Note: the PDK is modified. The flow below ran on IHP SG13G2 with a modified .lib file, in which the cells' delays, pin capacitances and power were randomly rescaled. The results are therefore not those of the original IHP SG13G2. The other PDK files (.lef, .gds, wire RC) are unchanged.

--- config.mk ---
export PLATFORM = ihp-sg13g2
export DESIGN_NAME = channel_model_mc_flat
export DESIGN_NICKNAME = d
export VERILOG_FILES = /design/src/rtl/channel_model_mc_pkg.sv /design/src/rtl/channel_model_mc_if.sv /design/src/rtl/channel_model_mc_lane.sv /design/src/rtl/channel_model_mc.sv /design/src/flat_wrapper.sv
export SDC_FILE = /design/constraint.sdc
export NUM_CORES = 1
export LEC_CHECK = 0
export BUFFER_PORTS_ARGS = -buffer_cell sg13g2_buf_1
export CAP_MARGIN = 10
export CORE_UTILIZATION = 30
export DETAILED_ROUTE_END_ITERATION = 12
export LIB_FILES = /design/modified/sg13g2_stdcell_typ_1p20V_25C.lib
export MAX_ROUTING_LAYER = Metal4
export SETUP_SLACK_MARGIN = 0.2
export SLEW_MARGIN = 20
export SYNTH_ARGS = -nofsm -noshare
export SYNTH_HDL_FRONTEND = slang
export SYNTH_SLANG_ARGS = --single-unit
--- constraint.sdc ---
create_clock -name clk -period 2.4 [get_ports clk]
set_input_delay 0.48 -clock clk [delete_from_list [all_inputs] [get_ports clk]]
set_output_delay 0.48 -clock clk [all_outputs]
set_load 0.005 [all_outputs]
--- src/rtl/channel_model_mc_pkg.sv ---
// Shared constants and saturating arithmetic for the multi-lane channel model.
// Optional noise injection is enabled by defining CHANNEL_NOISE_EN.
package channel_pkg;

  localparam logic [15:0] CHAN_LFSR_SEED = 16'hACE1;
  localparam logic [15:0] CHAN_LFSR_POLY = 16'hB400;

  // One bit wider than the widest supported level (16 bits) so sums never wrap.
  localparam int CHAN_ARITH_W = 17;

  // dir=1 adds and clamps at 2**level_w-1; dir=0 subtracts and clamps at 0.
  function automatic logic [CHAN_ARITH_W-1:0] sat_add_sub(
    input logic [CHAN_ARITH_W-1:0] level,
    input logic [CHAN_ARITH_W-1:0] step,
    input logic                    dir,
    input int                      level_w
  );
    logic [CHAN_ARITH_W-1:0] max_v;
    logic [CHAN_ARITH_W-1:0] res;
    max_v = (CHAN_ARITH_W'(1) << level_w) - CHAN_ARITH_W'(1);
    if (dir) begin
      res = level + step;
      if (res > max_v) res = max_v;
    end else begin
      res = (level >= step) ? (level - step) : '0;
    end
    return res;
  endfunction

endpackage

--- src/rtl/channel_model_mc_if.sv ---
// Control/status bundle of the channel model; the DUT side uses the slave modport.
interface channel_model_mc_if #(
  parameter int NUM_LANES = 4,
  parameter int LEVEL_W   = 8,
  parameter int STEP_W    = 4,
  parameter int CNT_W     = 16
);

  logic                           en;
  logic [NUM_LANES-1:0]           in_bits;
  logic [STEP_W-1:0]              rise_step;
  logic [STEP_W-1:0]              fall_step;
  logic [LEVEL_W-1:0]             thresh_hi;
  logic [LEVEL_W-1:0]             thresh_lo;
  logic                           cnt_clr;
  logic [NUM_LANES-1:0]           out_bits;
  logic [NUM_LANES*LEVEL_W-1:0]   level;
  logic [NUM_LANES-1:0]           sat_hi;
  logic [NUM_LANES-1:0]           sat_lo;
  logic [NUM_LANES*CNT_W-1:0]     edge_cnt;

  modport master (
    output en, in_bits, rise_step, fall_step, thresh_hi, thresh_lo, cnt_clr,
    input  out_bits, level, sat_hi, sat_lo, edge_cnt
  );

  modport slave (
    input  en, in_bits, rise_step, fall_step, thresh_hi, thresh_lo, cnt_clr,
    output out_bits, level, sat_hi, sat_lo, edge_cnt
  );

endinterface

--- src/rtl/channel_model_mc_lane.sv ---
// One channel lane: saturating integrator, hysteresis slicer, edge counter.
// Defining CHANNEL_NOISE_EN adds a per-lane LFSR whose noise perturbs only the slicer input.
module channel_lane
  import channel_pkg::*;
#(
  parameter int LEVEL_W = 8,
  parameter int STEP_W  = 4,
  parameter int CNT_W   = 16
`ifdef CHANNEL_NOISE_EN
  ,
  parameter int NOISE_W = 3,
  parameter int LANE    = 0
`endif
) (
  input  logic               clk,
  input  logic               rst_n,
  input  logic               en,
  input  logic               in_bit,
  input  logic [STEP_W-1:0]  rise_step,
  input  logic [STEP_W-1:0]  fall_step,
  input  logic [LEVEL_W-1:0] thresh_hi,
  input  logic [LEVEL_W-1:0] thresh_lo,
  input  logic               cnt_clr,
  output logic               out_bit,
  output logic [LEVEL_W-1:0] level,
  output logic               sat_hi,
  output logic               sat_lo,
  output logic [CNT_W-1:0]   edge_cnt
);

  logic [LEVEL_W-1:0] level_q;
  logic [LEVEL_W-1:0] level_d;
  logic [LEVEL_W-1:0] cmp;
  logic [LEVEL_W-1:0] lo_eff;
  logic               out_q;
  logic               out_d;
  logic [CNT_W-1:0]   cnt_q;
  logic [CNT_W-1:0]   cnt_d;

  always_comb begin
    level_d = level_q;
    if (en) begin
      level_d = LEVEL_W'(sat_add_sub(CHAN_ARITH_W'(level_q),
                                     in_bit ? CHAN_ARITH_W'(rise_step) : CHAN_ARITH_W'(fall_step),
                                     in_bit, LEVEL_W));
    end
  end

`ifdef CHANNEL_NOISE_EN
  logic [15:0]        lfsr_q;
  logic [NOISE_W-1:0] noise_raw;
  logic [NOISE_W-1:0] noise_mag;

  // Low LFSR bits are a two's-complement offset; apply it as a clamped add or subtract.
  assign noise_raw = lfsr_q[NOISE_W-1:0];
  assign noise_mag = noise_raw[NOISE_W-1] ? (~noise_raw + NOISE_W'(1)) : noise_raw;
  assign cmp = LEVEL_W'(sat_add_sub(CHAN_ARITH_W'(level_q), CHAN_ARITH_W'(noise_mag),
                                    ~noise_raw[NOISE_W-1], LEVEL_W));

  always_ff @(posedge clk or negedge rst_n) begin
    if (!rst_n) begin
      lfsr_q <= CHAN_LFSR_SEED ^ 16'(LANE + 1);
    end else if (en) begin
      lfsr_q <= lfsr_q[0] ? ((lfsr_q >> 1) ^ CHAN_LFSR_POLY) : (lfsr_q >> 1);
    end
  end
`else
  assign cmp = level_q;
`endif

  // A low threshold above the high one collapses to a single threshold at hi.
  assign lo_eff = (thresh_lo < thresh_hi) ? thresh_lo : thresh_hi;

  always_comb begin
    out_d = out_q;
    if (!out_q && (cmp > thresh_hi)) begin
      out_d = 1'b1;
    end else if (out_q && (cmp < lo_eff)) begin
      out_d = 1'b0;
    end
  end

  always_comb begin
    cnt_d = cnt_q;
    if (cnt_clr) begin
      cnt_d = '0;
    end else if ((out_d != out_q) && (cnt_q != '1)) begin
      cnt_d = cnt_q + CNT_W'(1);
    end
  end

  always_ff @(posedge clk or negedge rst_n) begin
    if (!rst_n) begin
      level_q <= '0;
      out_q   <= 1'b0;
      cnt_q   <= '0;
    end else begin
      level_q <= level_d;
      out_q   <= out_d;
      cnt_q   <= cnt_d;
    end
  end

  assign out_bit  = out_q;
  assign level    = level_q;
  assign edge_cnt = cnt_q;
  assign sat_hi   = (level_q == '1);
  assign sat_lo   = (level_q == '0);

endmodule

--- src/rtl/channel_model_mc.sv ---
// Multi-lane channel model top: one channel_lane per lane, packed onto the interface buses.
// Noise injection is compiled in when CHANNEL_NOISE_EN is defined.
module channel_model_mc
  import channel_pkg::*;
#(
  parameter int NUM_LANES = 4,
  parameter int LEVEL_W   = 8,
  parameter int STEP_W    = 4,
  parameter int CNT_W     = 16
`ifdef CHANNEL_NOISE_EN
  ,
  parameter int NOISE_W   = 3
`endif
) (
  input  logic             clk,
  input  logic             rst_n,
  channel_model_mc_if.slave bus
);

  logic [NUM_LANES-1:0]         out_v;
  logic [NUM_LANES-1:0]         sat_hi_v;
  logic [NUM_LANES-1:0]         sat_lo_v;
  logic [NUM_LANES*LEVEL_W-1:0] level_v;
  logic [NUM_LANES*CNT_W-1:0]   cnt_v;

  for (genvar i = 0; i < NUM_LANES; i++) begin : g_lane
    channel_lane #(
      .LEVEL_W (LEVEL_W),
      .STEP_W  (STEP_W),
      .CNT_W   (CNT_W)
`ifdef CHANNEL_NOISE_EN
      ,
      .NOISE_W (NOISE_W),
      .LANE    (i)
`endif
    ) u_lane (
      .clk       (clk),
      .rst_n     (rst_n),
      .en        (bus.en),
      .in_bit    (bus.in_bits[i]),
      .rise_step (bus.rise_step),
      .fall_step (bus.fall_step),
      .thresh_hi (bus.thresh_hi),
      .thresh_lo (bus.thresh_lo),
      .cnt_clr   (bus.cnt_clr),
      .out_bit   (out_v[i]),
      .level     (level_v[i*LEVEL_W +: LEVEL_W]),
      .sat_hi    (sat_hi_v[i]),
      .sat_lo    (sat_lo_v[i]),
      .edge_cnt  (cnt_v[i*CNT_W +: CNT_W])
    );
  end

  assign bus.out_bits = out_v;
  assign bus.level    = level_v;
  assign bus.sat_hi   = sat_hi_v;
  assign bus.sat_lo   = sat_lo_v;
  assign bus.edge_cnt = cnt_v;

endmodule
--- src/flat_wrapper.sv ---
// flat-port wrapper written by rule: the top's interface ports become plain ports
module channel_model_mc_flat import channel_pkg::*;
#(
  parameter int NUM_LANES = 4,
  parameter int LEVEL_W   = 8,
  parameter int STEP_W    = 4,
  parameter int CNT_W     = 16

)
  (clk, rst_n, bus_en, bus_in_bits, bus_rise_step, bus_fall_step, bus_thresh_hi, bus_thresh_lo, bus_cnt_clr, bus_out_bits, bus_level, bus_sat_hi, bus_sat_lo, bus_edge_cnt);
  channel_model_mc_if #(.NUM_LANES(NUM_LANES), .LEVEL_W(LEVEL_W), .STEP_W(STEP_W), .CNT_W(CNT_W)) bus_i ();
  input  logic clk;
  input  logic rst_n;
  input wire logic [$bits(bus_i.en)-1:0] bus_en;
  input wire logic [$bits(bus_i.in_bits)-1:0] bus_in_bits;
  input wire logic [$bits(bus_i.rise_step)-1:0] bus_rise_step;
  input wire logic [$bits(bus_i.fall_step)-1:0] bus_fall_step;
  input wire logic [$bits(bus_i.thresh_hi)-1:0] bus_thresh_hi;
  input wire logic [$bits(bus_i.thresh_lo)-1:0] bus_thresh_lo;
  input wire logic [$bits(bus_i.cnt_clr)-1:0] bus_cnt_clr;
  output wire logic [$bits(bus_i.out_bits)-1:0] bus_out_bits;
  output wire logic [$bits(bus_i.level)-1:0] bus_level;
  output wire logic [$bits(bus_i.sat_hi)-1:0] bus_sat_hi;
  output wire logic [$bits(bus_i.sat_lo)-1:0] bus_sat_lo;
  output wire logic [$bits(bus_i.edge_cnt)-1:0] bus_edge_cnt;
  assign bus_i.en = bus_en;
  assign bus_i.in_bits = bus_in_bits;
  assign bus_i.rise_step = bus_rise_step;
  assign bus_i.fall_step = bus_fall_step;
  assign bus_i.thresh_hi = bus_thresh_hi;
  assign bus_i.thresh_lo = bus_thresh_lo;
  assign bus_i.cnt_clr = bus_cnt_clr;
  assign bus_out_bits = bus_i.out_bits;
  assign bus_level = bus_i.level;
  assign bus_sat_hi = bus_i.sat_hi;
  assign bus_sat_lo = bus_i.sat_lo;
  assign bus_edge_cnt = bus_i.edge_cnt;
  channel_model_mc #(.NUM_LANES(NUM_LANES), .LEVEL_W(LEVEL_W), .STEP_W(STEP_W), .CNT_W(CNT_W)) u_core (.clk(clk), .rst_n(rst_n), .bus(bus_i));
endmodule
--- ihp-sg13g2_excerpts/config.mk ---
# Excerpt of ihp-sg13g2/config.mk
# A value set with ?= is a default, which the design's own settings replace.
export DONT_USE_CELLS += \
sg13g2_lgcp_1 \
sg13g2_sighold \
sg13g2_slgcp_1 \
sg13g2_dfrbp_2
export CORE_MARGIN ?= 17.5
export PLACE_DENSITY ?= 0.65
export MIN_ROUTING_LAYER    ?= Metal2
export MAX_ROUTING_LAYER    ?= Metal5
--- ihp-sg13g2_excerpts/tech.lef ---
# Excerpt of ihp-sg13g2/lef/sg13g2_tech.lef
LAYER Metal1
  TYPE ROUTING ;
  DIRECTION HORIZONTAL ;
  PITCH 0.42 ;
  WIDTH 0.16 ;
END Metal1
LAYER Metal2
  TYPE ROUTING ;
  DIRECTION VERTICAL ;
  PITCH 0.48 ;
  WIDTH 0.20 ;
END Metal2
LAYER Metal3
  TYPE ROUTING ;
  DIRECTION HORIZONTAL ;
  PITCH 0.42 ;
  WIDTH 0.20 ;
END Metal3
LAYER Metal4
  TYPE ROUTING ;
  DIRECTION VERTICAL ;
  PITCH 0.48 ;
  WIDTH 0.20 ;
END Metal4
LAYER Metal5
  TYPE ROUTING ;
  DIRECTION HORIZONTAL ;
  PITCH 0.42 ;
  WIDTH 0.20 ;
END Metal5
# Excerpt of ihp-sg13g2/lef/sg13g2_stdcell.lef
SITE CoreSite
  CLASS CORE ;
  SIZE 0.48 BY 3.78 ;
END CoreSite
--- ihp-sg13g2_excerpts/setRC.tcl ---
# Excerpt of ihp-sg13g2/setRC.tcl
# Resistance in kohm and capacitance in pF, per um of wire. Final timing uses extracted values instead.
set_layer_rc -layer Metal2 -resistance 2.53519E-03 -capacitance 1.69121E-04
set_layer_rc -layer Metal3 -resistance 1.54329E-03 -capacitance 1.82832E-04
set_layer_rc -layer Metal4 -resistance 6.31424E-04 -capacitance 1.66454E-04
set_layer_rc -layer Metal5 -resistance 6.84051E-04 -capacitance 8.57431E-05
set_wire_rc -signal -resistance 2.07259E-03 -capacitance 1.73072E-04
set_wire_rc -clock -resistance 2.48603E-03 -capacitance 1.44812E-04
--- ihp-sg13g2_excerpts/modified/cells.lib ---
/* modified .lib: these are not the original PDK's values */
/* Excerpt of the modified library that the flow read. Cells: for some kinds of gate, the type with
   the most instances after synthesis of the first run. Some cells of the worst setup path after
   layout of the first run are included. Some of that path's arcs have their delay table, with only
   the index points near the path's slews and loads. Where several tables fit an arc's edges, the
   slowest sets its delay; tables that set no delay on this path are left out. Further tables are
   examples, with their first few index points only. Everything else is left out. */
/* /design/modified/sg13g2_stdcell_typ_1p20V_25C.lib (modified) */
library (sg13g2_stdcell_typ_1p20V_25C) {
  delay_model : table_lookup;
  capacitive_load_unit (1,pf);
  leakage_power_unit : "1pW";
  time_unit : "1ns";
  voltage_unit : "1V";
  nom_voltage : 1.2;
  power_lut_template (POWER_7x7ds1) {
    variable_1 : input_transition_time;
    variable_2 : total_output_net_capacitance;
  }
  lu_table_template (TIMING_DELAY_7x7ds1) {
    variable_1 : input_net_transition;
    variable_2 : total_output_net_capacitance;
  }
  power_lut_template (passive_POWER_7x1ds1) {
    variable_1 : input_transition_time;
  }
  cell (sg13g2_a21oi_1) {
    area : 9.072;
    cell_leakage_power : 65.2519;
    pin (Y) {
      direction : "output";
      function : "!((A1*A2)+B1)";
    }
    pin (A1) {
      direction : "input";
      capacitance : 0.00310434;
    }
    pin (A2) {
      direction : "input";
      capacitance : 0.00314097;
    }
    pin (B1) {
      direction : "input";
      capacitance : 0.00296464;
    }
  }
  cell (sg13g2_a221oi_1) {
    area : 14.5152;
    pin (Y) {
      direction : "output";
      function : "!((A1*A2)+(B1*B2)+C1)";
      timing () {
        related_pin : "A2";
        timing_sense : negative_unate;
        timing_type : combinational;
        when : "(A1 * B1 * !B2 * !C1)";
        cell_rise (TIMING_DELAY_7x7ds1) {
          index_1 ("0.0186, 0.0966");
          index_2 ("0.001, 0.0234");
          values ( \
            "0.0759174, 0.203699", \
            "0.0952883, 0.223874" \
          );
        }
      }
    }
    pin (A1) {
      direction : "input";
      capacitance : 0.00305555;
    }
    pin (A2) {
      direction : "input";
      capacitance : 0.00309254;
    }
    pin (B1) {
      direction : "input";
      capacitance : 0.00301227;
    }
    pin (B2) {
      direction : "input";
      capacitance : 0.00311121;
    }
    pin (C1) {
      direction : "input";
      capacitance : 0.00294158;
    }
  }
  cell (sg13g2_and2_1) {
    area : 9.072;
    cell_leakage_power : 56.4201;
    pin (X) {
      direction : "output";
      function : "(A*B)";
      timing () {
        related_pin : "B";
        timing_sense : positive_unate;
        timing_type : combinational;
        cell_fall (TIMING_DELAY_7x7ds1) {
          index_1 ("0.0186, 0.0966, 0.174");
          index_2 ("0.001, 0.0234");
          values ( \
            "0.0423969, 0.0813958", \
            "0.0671825, 0.106962", \
            "0.0833948, 0.124104" \
          );
        }
      }
    }
    pin (A) {
      direction : "input";
      capacitance : 0.00231373;
    }
    pin (B) {
      direction : "input";
      capacitance : 0.00230787;
    }
  }
  cell (sg13g2_buf_1) {
    area : 7.2576;
    cell_leakage_power : 41.9205;
    pin (X) {
      direction : "output";
      function : "A";
      timing () {
        related_pin : "A";
        timing_sense : positive_unate;
        timing_type : combinational;
        cell_rise (TIMING_DELAY_7x7ds1) {
          index_1 ("0.0186, 0.0966");
          index_2 ("0.0234, 0.039, 0.0648");
          values ( \
            "0.113009, 0.155713, 0.226203", \
            "0.146243, 0.189017, 0.259396" \
          );
        }
      }
    }
    pin (A) {
      direction : "input";
      capacitance : 0.00312348;
    }
  }
  cell (sg13g2_dfrbpq_1) {
    area : 48.9888;
    cell_leakage_power : 403.308;
    pin (Q) {
      direction : "output";
      function : "IQ";
      timing () {
        related_pin : "CLK";
        timing_sense : non_unate;
        timing_type : rising_edge;
        cell_rise (TIMING_DELAY_7x7ds1) {
          index_1 ("0.0186, 0.0966");
          index_2 ("0.001, 0.0234");
          values ( \
            "0.114108, 0.161736", \
            "0.141535, 0.189582" \
          );
        }
      }
    }
    pin (CLK) {
      direction : "input";
      capacitance : 0.00357289;
      internal_power () {
        rise_power (passive_POWER_7x1ds1) {
          index_1 ("0.0186, 0.0966, 0.174");
          values ( \
            "0.0109363, 0.0105539, 0.01058" \
          );
        }
      }
    }
    pin (D) {
      direction : "input";
      capacitance : 0.00183131;
    }
    pin (RESET_B) {
      direction : "input";
      capacitance : 0.00656179;
    }
    ff (IQ,IQN) {
      clear : "RESET_B'";
      clocked_on : "CLK";
      next_state : "D";
    }
  }
  cell (sg13g2_inv_1) {
    area : 5.4432;
    cell_leakage_power : 33.3917;
    pin (Y) {
      direction : "output";
      function : "!(A)";
      timing () {
        related_pin : "A";
        timing_sense : negative_unate;
        timing_type : combinational;
        cell_rise (TIMING_DELAY_7x7ds1) {
          index_1 ("0.0186, 0.0966");
          index_2 ("0.001, 0.0234");
          values ( \
            "0.0172743, 0.0713134", \
            "0.0334601, 0.106998" \
          );
        }
      }
    }
    pin (A) {
      direction : "input";
      capacitance : 0.0040431;
    }
  }
  cell (sg13g2_mux2_1) {
    area : 18.144;
    cell_leakage_power : 177.364;
    pin (X) {
      direction : "output";
      function : "(!S*A0)+(S*A1)";
      timing () {
        related_pin : "S";
        timing_sense : negative_unate;
        timing_type : combinational;
        when : "(A0 * !A1)";
        cell_fall (TIMING_DELAY_7x7ds1) {
          index_1 ("0.0186, 0.0966, 0.174");
          index_2 ("0.001, 0.0234, 0.039");
          values ( \
            "0.139993, 0.206731, 0.243219", \
            "0.173712, 0.240377, 0.276988", \
            "0.195199, 0.261745, 0.298507" \
          );
        }
      }
    }
    pin (A0) {
      direction : "input";
      capacitance : 0.00333666;
    }
    pin (A1) {
      direction : "input";
      capacitance : 0.00346153;
    }
    pin (S) {
      direction : "input";
      capacitance : 0.00606037;
    }
  }
  cell (sg13g2_nand2_1) {
    area : 7.2576;
    cell_leakage_power : 56.0595;
    pin (Y) {
      direction : "output";
      function : "!(A*B)";
    }
    pin (A) {
      direction : "input";
      capacitance : 0.00268391;
    }
    pin (B) {
      direction : "input";
      capacitance : 0.00276965;
    }
  }
  cell (sg13g2_nand3_1) {
    area : 9.072;
    pin (Y) {
      direction : "output";
      function : "!(A*B*C)";
      timing () {
        related_pin : "B";
        timing_sense : negative_unate;
        timing_type : combinational;
        cell_fall (TIMING_DELAY_7x7ds1) {
          index_1 ("0.0966, 0.174, 0.3294");
          index_2 ("0.001, 0.0234, 0.039");
          values ( \
            "0.0642337, 0.180683, 0.256393", \
            "0.0781139, 0.206235, 0.283268", \
            "0.096829, 0.249907, 0.332921" \
          );
        }
      }
    }
    pin (A) {
      direction : "input";
      capacitance : 0.00267819;
    }
    pin (B) {
      direction : "input";
      capacitance : 0.00279883;
    }
    pin (C) {
      direction : "input";
      capacitance : 0.00277063;
    }
  }
  cell (sg13g2_nor2_1) {
    area : 7.2576;
    cell_leakage_power : 50.5833;
    pin (Y) {
      direction : "output";
      function : "!(A+B)";
      internal_power () {
        related_pin : "B";
        rise_power (POWER_7x7ds1) {
          index_1 ("0.0186, 0.0966, 0.174");
          index_2 ("0.001, 0.0234");
          values ( \
            "0.00234026, 0.00277798", \
            "0.00225287, 0.00251261", \
            "0.00241431, 0.00248944" \
          );
        }
      }
    }
    pin (A) {
      direction : "input";
      capacitance : 0.00364882;
    }
    pin (B) {
      direction : "input";
      capacitance : 0.00350287;
    }
  }
  cell (sg13g2_nor2b_1) {
    area : 9.072;
    pin (Y) {
      direction : "output";
      function : "!(A+!B_N)";
      timing () {
        related_pin : "B_N";
        timing_sense : positive_unate;
        timing_type : combinational;
        cell_rise (TIMING_DELAY_7x7ds1) {
          index_1 ("0.0966, 0.174, 0.3294");
          index_2 ("0.001, 0.0234");
          values ( \
            "0.0853975, 0.191958", \
            "0.102861, 0.209568", \
            "0.127705, 0.235056" \
          );
        }
      }
    }
    pin (A) {
      direction : "input";
      capacitance : 0.00350818;
    }
    pin (B_N) {
      direction : "input";
      capacitance : 0.00271912;
    }
  }
  cell (sg13g2_o21ai_1) {
    area : 9.072;
    cell_leakage_power : 97.5128;
    pin (Y) {
      direction : "output";
      function : "!((A1+A2)*B1)";
      timing () {
        related_pin : "A1";
        timing_sense : negative_unate;
        timing_type : combinational;
        cell_rise (TIMING_DELAY_7x7ds1) {
          index_1 ("0.0186, 0.0966, 0.174");
          index_2 ("0.001, 0.0234");
          values ( \
            "0.0588205, 0.196792", \
            "0.0839065, 0.225308", \
            "0.100218, 0.249713" \
          );
        }
      }
      internal_power () {
        related_pin : "B1";
        rise_power (POWER_7x7ds1) {
          index_1 ("0.0186, 0.0966");
          index_2 ("0.001, 0.0234");
          values ( \
            "0.00210589, 0.0027445", \
            "0.00191518, 0.002451" \
          );
        }
      }
    }
    pin (A1) {
      direction : "input";
      capacitance : 0.00310183;
    }
    pin (A2) {
      direction : "input";
      capacitance : 0.00307335;
    }
    pin (B1) {
      direction : "input";
      capacitance : 0.00295286;
    }
  }
  cell (sg13g2_or2_1) {
    area : 9.072;
    cell_leakage_power : 68.937;
    pin (X) {
      direction : "output";
      function : "(A+B)";
    }
    pin (A) {
      direction : "input";
      capacitance : 0.00308594;
    }
    pin (B) {
      direction : "input";
      capacitance : 0.0028714;
    }
  }
  cell (sg13g2_or3_1) {
    area : 12.7008;
    pin (X) {
      direction : "output";
      function : "(A+B+C)";
      timing () {
        related_pin : "A";
        timing_sense : positive_unate;
        timing_type : combinational;
        cell_rise (TIMING_DELAY_7x7ds1) {
          index_1 ("0.174, 0.3294");
          index_2 ("0.0234, 0.039, 0.0648");
          values ( \
            "0.159869, 0.194338, 0.251011", \
            "0.194139, 0.228333, 0.284797" \
          );
        }
      }
    }
    pin (A) {
      direction : "input";
      capacitance : 0.00324279;
    }
    pin (B) {
      direction : "input";
      capacitance : 0.00315954;
    }
    pin (C) {
      direction : "input";
      capacitance : 0.00300385;
    }
  }
  cell (sg13g2_xnor2_1) {
    area : 14.5152;
    cell_leakage_power : 77.9068;
    pin (Y) {
      direction : "output";
      function : "!(A^B)";
      timing () {
        related_pin : "A";
        timing_sense : non_unate;
        timing_type : combinational;
        cell_rise (TIMING_DELAY_7x7ds1) {
          index_1 ("0.0186, 0.0966");
          index_2 ("0.001, 0.0234");
          values ( \
            "0.0489565, 0.167773", \
            "0.073744, 0.196725" \
          );
        }
      }
    }
    pin (A) {
      direction : "input";
      capacitance : 0.00764563;
    }
    pin (B) {
      direction : "input";
      capacitance : 0.0069201;
    }
  }
}
(results with the modified .lib)
-- The excerpt's cells in the synthesized netlist of the first run
- cells by type (cell type ; number ; area of all instances (sq um)):
    o21ai_1 ; 132 ; 1197.5
    nor2_1 ; 130 ; 943.5
    dfrbpq_1 ; 100 ; 4898.9
    a21oi_1 ; 96 ; 870.9
    nand2_1 ; 90 ; 653.2
    inv_1 ; 81 ; 440.9
    buf_1 ; 77 ; 558.8
    nand3_1 ; 58 ; 526.2
    and2_1 ; 46 ; 417.3
    mux2_1 ; 44 ; 798.3
    nor2b_1 ; 34 ; 308.4
    a221oi_1 ; 32 ; 464.5
    xnor2_1 ; 30 ; 435.5
    or2_1 ; 13 ; 117.9
    or3_1 ; 11 ; 139.7
    types not in the excerpt (24) ; 285 ; 3378.9
    all cells ; 1259 ; 16150.4

-- Worst setup path after layout of the first run, arc by arc
Loads are pin plus wire capacitance. Wire resistance can move a delay away from a plain table lookup.
- path type: input -> register
- arrival at the input port: 0.4800 ns
- arc by arc (cell type ; arc ; edge in and out ; wire delay to the input (ns) ; input slew (ns) ; output load (pF) ; arc delay (ns) ; arrival at the output (ns)):
    buf_1 ; A -> X ; rise -> rise ; 0.0002 ; 0.0004 ; 0.0338 ; 0.1335 ; 0.6137
    nor2b_1 ; B_N -> Y ; rise -> rise ; 0.0004 ; 0.1404 ; 0.0034 ; 0.1066 ; 0.7207
    a221oi_1 ; C1 -> Y ; rise -> fall ; 0.0000 ; 0.0480 ; 0.0050 ; 0.0290 ; 0.7497
    a221oi_1 ; A2 -> Y ; fall -> rise ; 0.0000 ; 0.0539 ; 0.0228 ; 0.2090 ; 0.9587
    or3_1 ; A -> X ; rise -> rise ; 0.0005 ; 0.2164 ; 0.0319 ; 0.1877 ; 1.1469
    nand3_1 ; B -> Y ; rise -> fall ; 0.0004 ; 0.1078 ; 0.0169 ; 0.1499 ; 1.2973
    and2_1 ; B -> X ; fall -> fall ; 0.0001 ; 0.1447 ; 0.0053 ; 0.0850 ; 1.3823
    a221oi_1 ; B1 -> Y ; fall -> rise ; 0.0000 ; 0.0209 ; 0.0106 ; 0.1168 ; 1.4992
    a21o_1 ; B1 -> X ; rise -> rise ; 0.0002 ; 0.1249 ; 0.0136 ; 0.0853 ; 1.5847
    nand3b_1 ; C -> Y ; rise -> fall ; 0.0002 ; 0.0434 ; 0.0254 ; 0.1762 ; 1.7611
    buf_1 ; A -> X ; fall -> fall ; 0.0004 ; 0.1872 ; 0.0332 ; 0.1842 ; 1.9457
    nor4_1 ; D -> Y ; fall -> rise ; 0.0004 ; 0.1075 ; 0.0065 ; 0.1336 ; 2.0798
    mux2_1 ; S -> X ; rise -> fall ; 0.0000 ; 0.1459 ; 0.0022 ; 0.1909 ; 2.2707
- arrival: 2.2707 ns
- required time: 2.6632 ns
- setup slack: 0.3925 ns

(results with the modified .lib)
==> results of run 1 <==
## synth_stat cells (all sizes together), types with 12 or more instances
master / count / share of area
nor2b: 34 / 0.019
and4: 12 / 0.011
nand2b: 42 / 0.024
mux2: 44 / 0.049
nand2: 91 / 0.041
and3: 14 / 0.011
nand3: 58 / 0.033
buf: 113 / 0.071
nand4: 22 / 0.015
or2: 14 / 0.0080
and2: 46 / 0.026
xnor2: 30 / 0.027
o21ai: 132 / 0.074
nor3: 46 / 0.029
a22oi: 36 / 0.024
a21o: 23 / 0.018
nor2: 133 / 0.060
dfrbpq: 100 / 0.30
nor4: 19 / 0.013
a221oi: 32 / 0.029
inv: 85 / 0.030
xor2: 13 / 0.012
a21oi: 96 / 0.054
## stage by stage
step / hold slack [ns] / cell area (um^2)
6_report: 0.2300 / 17780
4_1_cts: 0.2315 / 17780
3_5_place_dp: 0.2246 / 16920
3_3_place_gp: 0.2191 / 16920
2_1_floorplan: 0.2066 / 16150
5_1_grt: 0.2481 / 17780
## registers in the layout (all words and copies together), names as in the netlist
| register | count |
|---|---|
| u_core.g_lane.u_lane.edge_cnt | 64 |
| u_core.g_lane.u_lane.out_bit | 4 |
| u_core.g_lane.u_lane.level | 32 |
## tightest hold or removal path, cell delays in order (launching register included)
cell and delay, ns:
dfrbpq_1 0.14, inv_1 0.03, a21oi_1 0.03
## cells by family after synthesis
| logic type | synth area share |
|---|---|
| flops | 0.3033 |
| mux | 0.04943 |
| buf+inv | 0.1016 |
| simple gates | 0.3079 |
| xor+xnor | 0.03865 |
| compound gates | 0.1991 |
## worst paths after layout
path / slack (ns) / cells after the start / start / end
hold / removal: 0.23 / 2 / u_core.g_lane[3].u_lane.edge_cnt[15] / u_core.g_lane[3].u_lane.edge_cnt[15]
min in group asynchronous: 0.39 / 1 / rst_n / u_core.g_lane[2].u_lane.edge_cnt[1]
setup reg to reg: 0.62 / 12 / u_core.g_lane[1].u_lane.level[3] / u_core.g_lane[1].u_lane.edge_cnt[8]
setup / recovery: 0.39 / 13 / bus_thresh_lo[3] / u_core.g_lane[0].u_lane.edge_cnt[5]
hold reg to reg: 0.23 / 2 / u_core.g_lane[3].u_lane.edge_cnt[15] / u_core.g_lane[3].u_lane.edge_cnt[15]
max in group asynchronous: 1.44 / 3 / rst_n / u_core.g_lane[2].u_lane.edge_cnt[8]
## cell type report
type / instances / area (um^2) / area share
flip-flops and latches: 100 / 4899 / 0.2755
multi-input cells: 960 / 9613 / 0.5406
clock buffers: 29 / 858.2 / 0.04827
inverters: 85 / 484.4 / 0.02724
repair buffers: 262 / 1927 / 0.1084
## power breakdown
group / internal [mW] / switching (mW)
combinational: 1.12 / 1.91
clock: 1.13 / 0.670
sequential: 2.64 / 0.295
total: 4.89 / 2.87
## routing by layer
metal	vias to the layer above	wire, um
Metal5	-	0
Metal4	0	1521
Metal3	291	18870
Metal2	4271	19800
Metal1	4784	-
==> key figures, run 1 <==
Power
  • Pwr Density: 436.4 nW/um^2
  • Max VDD drop: around 0.0077 V
  • Tot Pwr: between 7 and 8 mW
  • Pleak: ~1400 nW

Detailed routing
  • Detail Route Antenna Nets: 0
  • 1st-iter DRT viols: 582
  • DR vias/cell: about 6.5
  • Wirelength per Cell: 27.99 um
  • # DRC: 0
  • Via count: 9,346
  • Detailed Routing Iterations Pass 1: 5
  • DRT Wirelength: between 40,000 and 50,000 um

Timing
  • Fmax: ~0.5 GHz
  • Final TNS setup: 0 ns
  • Max-fanout violation count: 1
  • Clock Skew: 0.01053 ns
  • Minimum clock period: around 2 ns
  • Slew @ Worst Pin: 0.3346 ns
  • Final worst path period share: 0.8365
  • Final worst slack: 0.3925 ns
  • Slew margin rel.: 0.8666
  • Final Hold Fails: 0
  • RSZ-0062 raised after global routing: no
  • Slew Limit Fails: 0
  • Setup-failing EPs final: 0

Min path
  • Worst min-delay path category: register to register

Finish
  • Ant. Diodes: 0
  • Non-filler instance count after layout: 1,436
  • Most frequent cells in the layout: 256 x buf_1, 132 x o21ai_1, 130 x nor2_1, 100 x dfrbpq_1, 96 x a21oi_1
  • Fin nets: 1,458
  • Share of cells above drive strength 1: 0.03621
  • Area growth syn-to-layout: 10.09%
  • Util after Layout: 0.3333
  • Commonest non-fill, non-tap cell in the layout: buf_1
  • Fillers: 3,622

Floorplan
  • Initial Util: 0.3028
  • # rows: 61
  • Num ports: 140
  • Floorplan Core Area: 53,350 um^2
  • Die width: approximately 270 um
  • Tap Count: 0
  • Die Height: 267.0 um
  • Die area: about 70,000 um^2

CTS
  • Clock Latency Late Sink: ~0.35 ns
  • Clk sink count: 100
  • Post-cts sizing count: 0
  • Clock root buffer: buf_8
  • Clk pin slew, worst setup/hold paths: 0.03 ns
  • H-tree depth: 4
  • CTS tree: built
  • CTS buffer count: 17
  • Setup Buffers After CTS: 0
  • Deepest clock path buffer count: 2
  • Post-CTS Hold Buffers: 0

Global routing
  • Metal2 GRT Util: 0.1758
  • Pin count of the biggest net entering global routing: 17
  • GR peak layer: Metal2
  • Initial antenna violation count: 0
  • Global-route wire length before repair: between 60,000 and 70,000 um
  • Gr usage total: 0.1016
  • Grt total ovfl: 0
  • Metal3 Use GR: 0.1223
  • Number of global-route vias before repair: between 9,000 and 10,000
  • Metal4 Use GR: 0.001080

Synthesis
  • Post-Syn Area: 16,150 um^2
  • Register area share after synthesis: 0.3033
  • Post-synth net total: 1,291
  • Count of state elements after synthesis: 100
  • Mapped Cells: 1,259
  • Syn avg cell area: 12.83 um^2
  • Distinct cells, synth: 39
  • Top_reg_cell synth: dfrbpq_1
  • Synthesis Warnings: 1

Setup path
  • Delay of the slowest critical-path stage: around 0.21 ns
  • Cell family with most CP delay: simple AND/OR/NAND/NOR gates
  • Cell mode on critical path: a221oi_1
  • CP Capture Type: register
  • CP bufs+invs: 2
  • CP cell instances: buf_1 > nor2b_1 > a221oi_1 > a221oi_1 > or3_1 > nand3_1 > and2_1 > a221oi_1 > a21o_1 > nand3b_1 > buf_1 > nor4_1 > mux2_1
  • Worst setup path class: primary input to register
  • CP required: 2.66 ns
  • Arrival time worst endpoint: 2.27 ns
  • Worst path slowest cell: a221oi_1
  • Critical Path Start Type: primary input
  • CP Max Fanout: 7

Status
  • Violated checks: max-fanout violations
  • Status: finished with violations

Placed design
  • Port bufs: 139
  • Placer Congestion: roughly 0.66
  • Post-DP HPWL: about 33,000 um
  • Place WS: ~0.048 ns
  • Placed Cells: about 1,400

Job
  • Max-Cap Viols: 0
Note: power is estimated with default switching activity, not from simulation.
==> run 2, diff against run 1 <==
Clock period 2.4 ns to 1.7 ns, I/O delays scaled along.
(results with the modified .lib)
==> key figures, run 2 (synthesized netlist as in run 1, its figures left out) <==
CTS
  • Deepest clock path buffer count: 2 (unchanged)
  • H-tree depth: 4 (unchanged)
  • Clk sink count: 100 (unchanged)
  • Clock Latency Late Sink: 0.35 ns (about the same)
  • Clock root buffer: buf_8 (unchanged)
  • Clk pin slew, worst setup/hold paths: 0.03 ns (about the same)
  • CTS buffer count: 17 (unchanged)
  • CTS tree: built (unchanged)

Floorplan
  • Die area: 71,310 um^2 (unchanged)
  • Floorplan Core Area: 53,350 um^2 (unchanged)
  • Initial Util: 0.3028 (unchanged)
  • # rows: 61 (unchanged)
  • Die Height: 267.0 um (unchanged)
  • Die width: 267.0 um (unchanged)
  • Num ports: 140 (unchanged)
  • Tap Count: 0 (unchanged)

Finish
  • Fillers: 3,541 (was 3,622)
  • Util after Layout: 0.3651 (was 0.3333)
  • Commonest non-fill, non-tap cell in the layout: buf_1 (unchanged)
  • Max reg flops: 64 (unchanged)
  • Ant. Diodes: 0 (unchanged)
  • Area growth syn-to-layout: 20.60% (was 10.09%)
  • Post-route cell area: 19,480 um^2 (was 17,780 um^2)
  • Non-filler instance count after layout: 1,561 (was 1,436)
  • Most frequent cells in the layout: 308 x buf_1, 132 x o21ai_1, 117 x nor2_1, 94 x dfrbpq_1, 93 x a21oi_1 (was 256 x buf_1, 132 x o21ai_1, 130 x nor2_1, 100 x dfrbpq_1, 96 x a21oi_1)
  • Fin nets: 1,583 (was 1,458)
  • Share of cells above drive strength 1: 0.1134 (was 0.03621)

Power
  • Pleak: 1388 nW (was 1445 nW)
  • Internal power: 7.454 mW (was 4.886 mW)
  • Clock Power Share: 0.216 (was 0.232)
  • NetSw: 4.297 mW (was 2.872 mW)
  • Tot Pwr: 11.75 mW (was 7.760 mW)
  • Max VDD drop: 0.008523 V (was 0.007661 V)
  • Comb power frac: 0.430 (was 0.390)
  • Net Sw Frac: 0.3656 (was 0.3701)
  • Pwr Density: 603.3 nW/um^2 (was 436.4 nW/um^2)
  • Seq pwr share: 0.354 (was 0.378)

Placed design
  • Place WS: -0.3193 ns (was 0.04757 ns)
  • Area after DPL: 17,860 um^2 (was 16,920 um^2)
  • Placer Congestion: 0.6691 (was 0.6563)
  • Post-DP HPWL: 33,130 um (was 32,800 um)
  • Placed Cells: 1,497 (was 1,407)
  • Port bufs: 139 (unchanged)

Timing
  • Slew margin rel.: 0.8241 (was 0.8666)
  • Final worst slack: 0.07750 ns (was 0.3925 ns)
  • RSZ-0062 raised after global routing: yes (was no)
  • Max-fanout violation count: 1 (unchanged)
  • Minimum clock period: 1.622 ns
  • Slew @ Worst Pin: 0.4409 ns (was 0.3346 ns)
  • Final Hold Fails: 0 (unchanged)
  • Slew Limit Fails: 0 (unchanged)
  • Final worst path period share: 0.9544
  • Clock Skew: 0.01092 ns (was 0.01053 ns)
  • Fmax: 0.6163 GHz
  • Setup-failing EPs final: 0 (unchanged)

Detailed routing
  • Via count: 9,699 (was 9,346)
  • 1st-iter DRT viols: 524 (was 582)
  • DRT Wirelength: 41,840 um (was 40,200 um)
  • Wirelength per Cell: 26.81 um (was 27.99 um)
  • Detail Route Antenna Nets: 0 (unchanged)
  • DR vias/cell: 6.213 (was 6.508)
  • # DRC: 0 (unchanged)
  • Detailed Routing Iterations Pass 1: 5 (unchanged)

Global routing
  • Pin count of the biggest net entering global routing: 17 (unchanged)
  • Grt total ovfl: 0 (unchanged)
  • Number of global-route vias before repair: 9,716 (was 9,313)
  • Initial antenna violation count: 0 (unchanged)
  • Global-route wire length before repair: 64,480 um (was 62,650 um)
  • Gr usage total: 0.1043 (was 0.1016)

Setup path
  • CP required: 1.96 ns (was 2.66 ns)
  • CP Max Fanout: 7 (unchanged)
  • Critical Path Start Type: primary input (unchanged)
  • Arrival time worst endpoint: 1.88 ns (was 2.27 ns)
  • CP cell instances: buf_16 > nand2b_2 > o21ai_1 > a221oi_1 > buf_2 > nor3_2 > nor2_2 > buf_1 > mux2_1 > a221oi_1 > a21o_1 > nand3b_1 > buf_4 > buf_8 > nor3_2 > mux2_1 (was buf_1 > nor2b_1 > a221oi_1 > a221oi_1 > or3_1 > nand3_1 > and2_1 > a221oi_1 > a21o_1 > nand3b_1 > buf_1 > nor4_1 > mux2_1)
  • Delay of the slowest critical-path stage: 0.17 ns (was 0.21 ns)
  • Worst path slowest cell: mux2_1 (was a221oi_1)
  • Worst setup path class: primary input to register (unchanged)
  • CP Capture Type: register (unchanged)

Status
  • Status: finished with violations (unchanged)
  • Violated checks: max-fanout violations (unchanged)

Job
  • Max-Cap Viols: 0 (unchanged)

Min path
  • Worst min-delay path category: register to register (unchanged)
-- run 2: power by group through the flow --
stage | Combinational (mW) | Sequential (mW) | Clock (mW)
6_report | 5.05 | 4.16 | 2.54
5_1_grt | 5.61 | 4.21 | 2.69
4_1_cts | 4.82 | 4.14 | 2.60
3_5_place_dp | 4.67 | 4.17 | 0
3_3_place_gp | 4.58 | 4.16 | 0
2_1_floorplan | 3.38 | 3.96 | 0
-- run 2: repair_timing --
item | CTS | global route
setup endpoints to repair | 55 | 72
hold buffers | 0 | 0
resized for setup | 49 | 51
pin swaps | 25 | 37
setup buffers | 16 | 19
-- run 2: path summary, 6_finish.rpt --
kind	cells after the start	slack [ns]	endpoint	startpoint
max	16	0.08	u_core.g_lane[0].u_lane.edge_cnt[7]	bus_thresh_lo[0]
min	2	0.23	u_core.g_lane[3].u_lane.out_bit	u_core.g_lane[3].u_lane.out_bit
max reg2reg	13	0.16	u_core.g_lane[0].u_lane.edge_cnt[7]	u_core.g_lane[0].u_lane.level[0]
min reg2reg	2	0.23	u_core.g_lane[3].u_lane.out_bit	u_core.g_lane[3].u_lane.out_bit
max in group asynchronous	3	0.88	u_core.g_lane[2].u_lane.edge_cnt[0]	rst_n
min in group asynchronous	1	0.50	u_core.g_lane[3].u_lane.level[2]	rst_n
-- run 2: layout make-up --
type / instances / area [um^2] / area share
Inverter: 85 / 484.4 / 0.02487
Multi-Input combinational cell: 960 / 9890 / 0.5077
Timing Repair Buffer: 387 / 3337 / 0.1713
Clock buffer: 29 / 858.2 / 0.04406
Sequential cell: 100 / 4910 / 0.2520
-- run 2: worst max-delay path, delay by kind of cell --
family                 cells  cell delay (ns)
multiplexers               2             0.33
AND/OR/NAND/NOR            5             0.31
buffers and inverters      5             0.49
AO/OA/AOI/OAI              4             0.41
-- run 2: per-layer routing --
layer,routed length [um],share of wire,GRT usage,up-vias
Metal5,0,0,-,-
Metal4,1275,0.030,0.0008999,0
Metal3,19730,0.47,0.1299,238
Metal2,20840,0.50,0.1750,4419
Metal1,-,-,-,5042
-- run 2: through the flow --
step | hold slack, ns | setup TNS, ns
floorplan | 0.2046 | -0.2067
global placement | 0.2130 | -11.62
global route | 0.2480 | -0.01222
detailed placement | 0.2211 | -13.54
CTS | 0.2293 | 0
finish | 0.2309 | 0
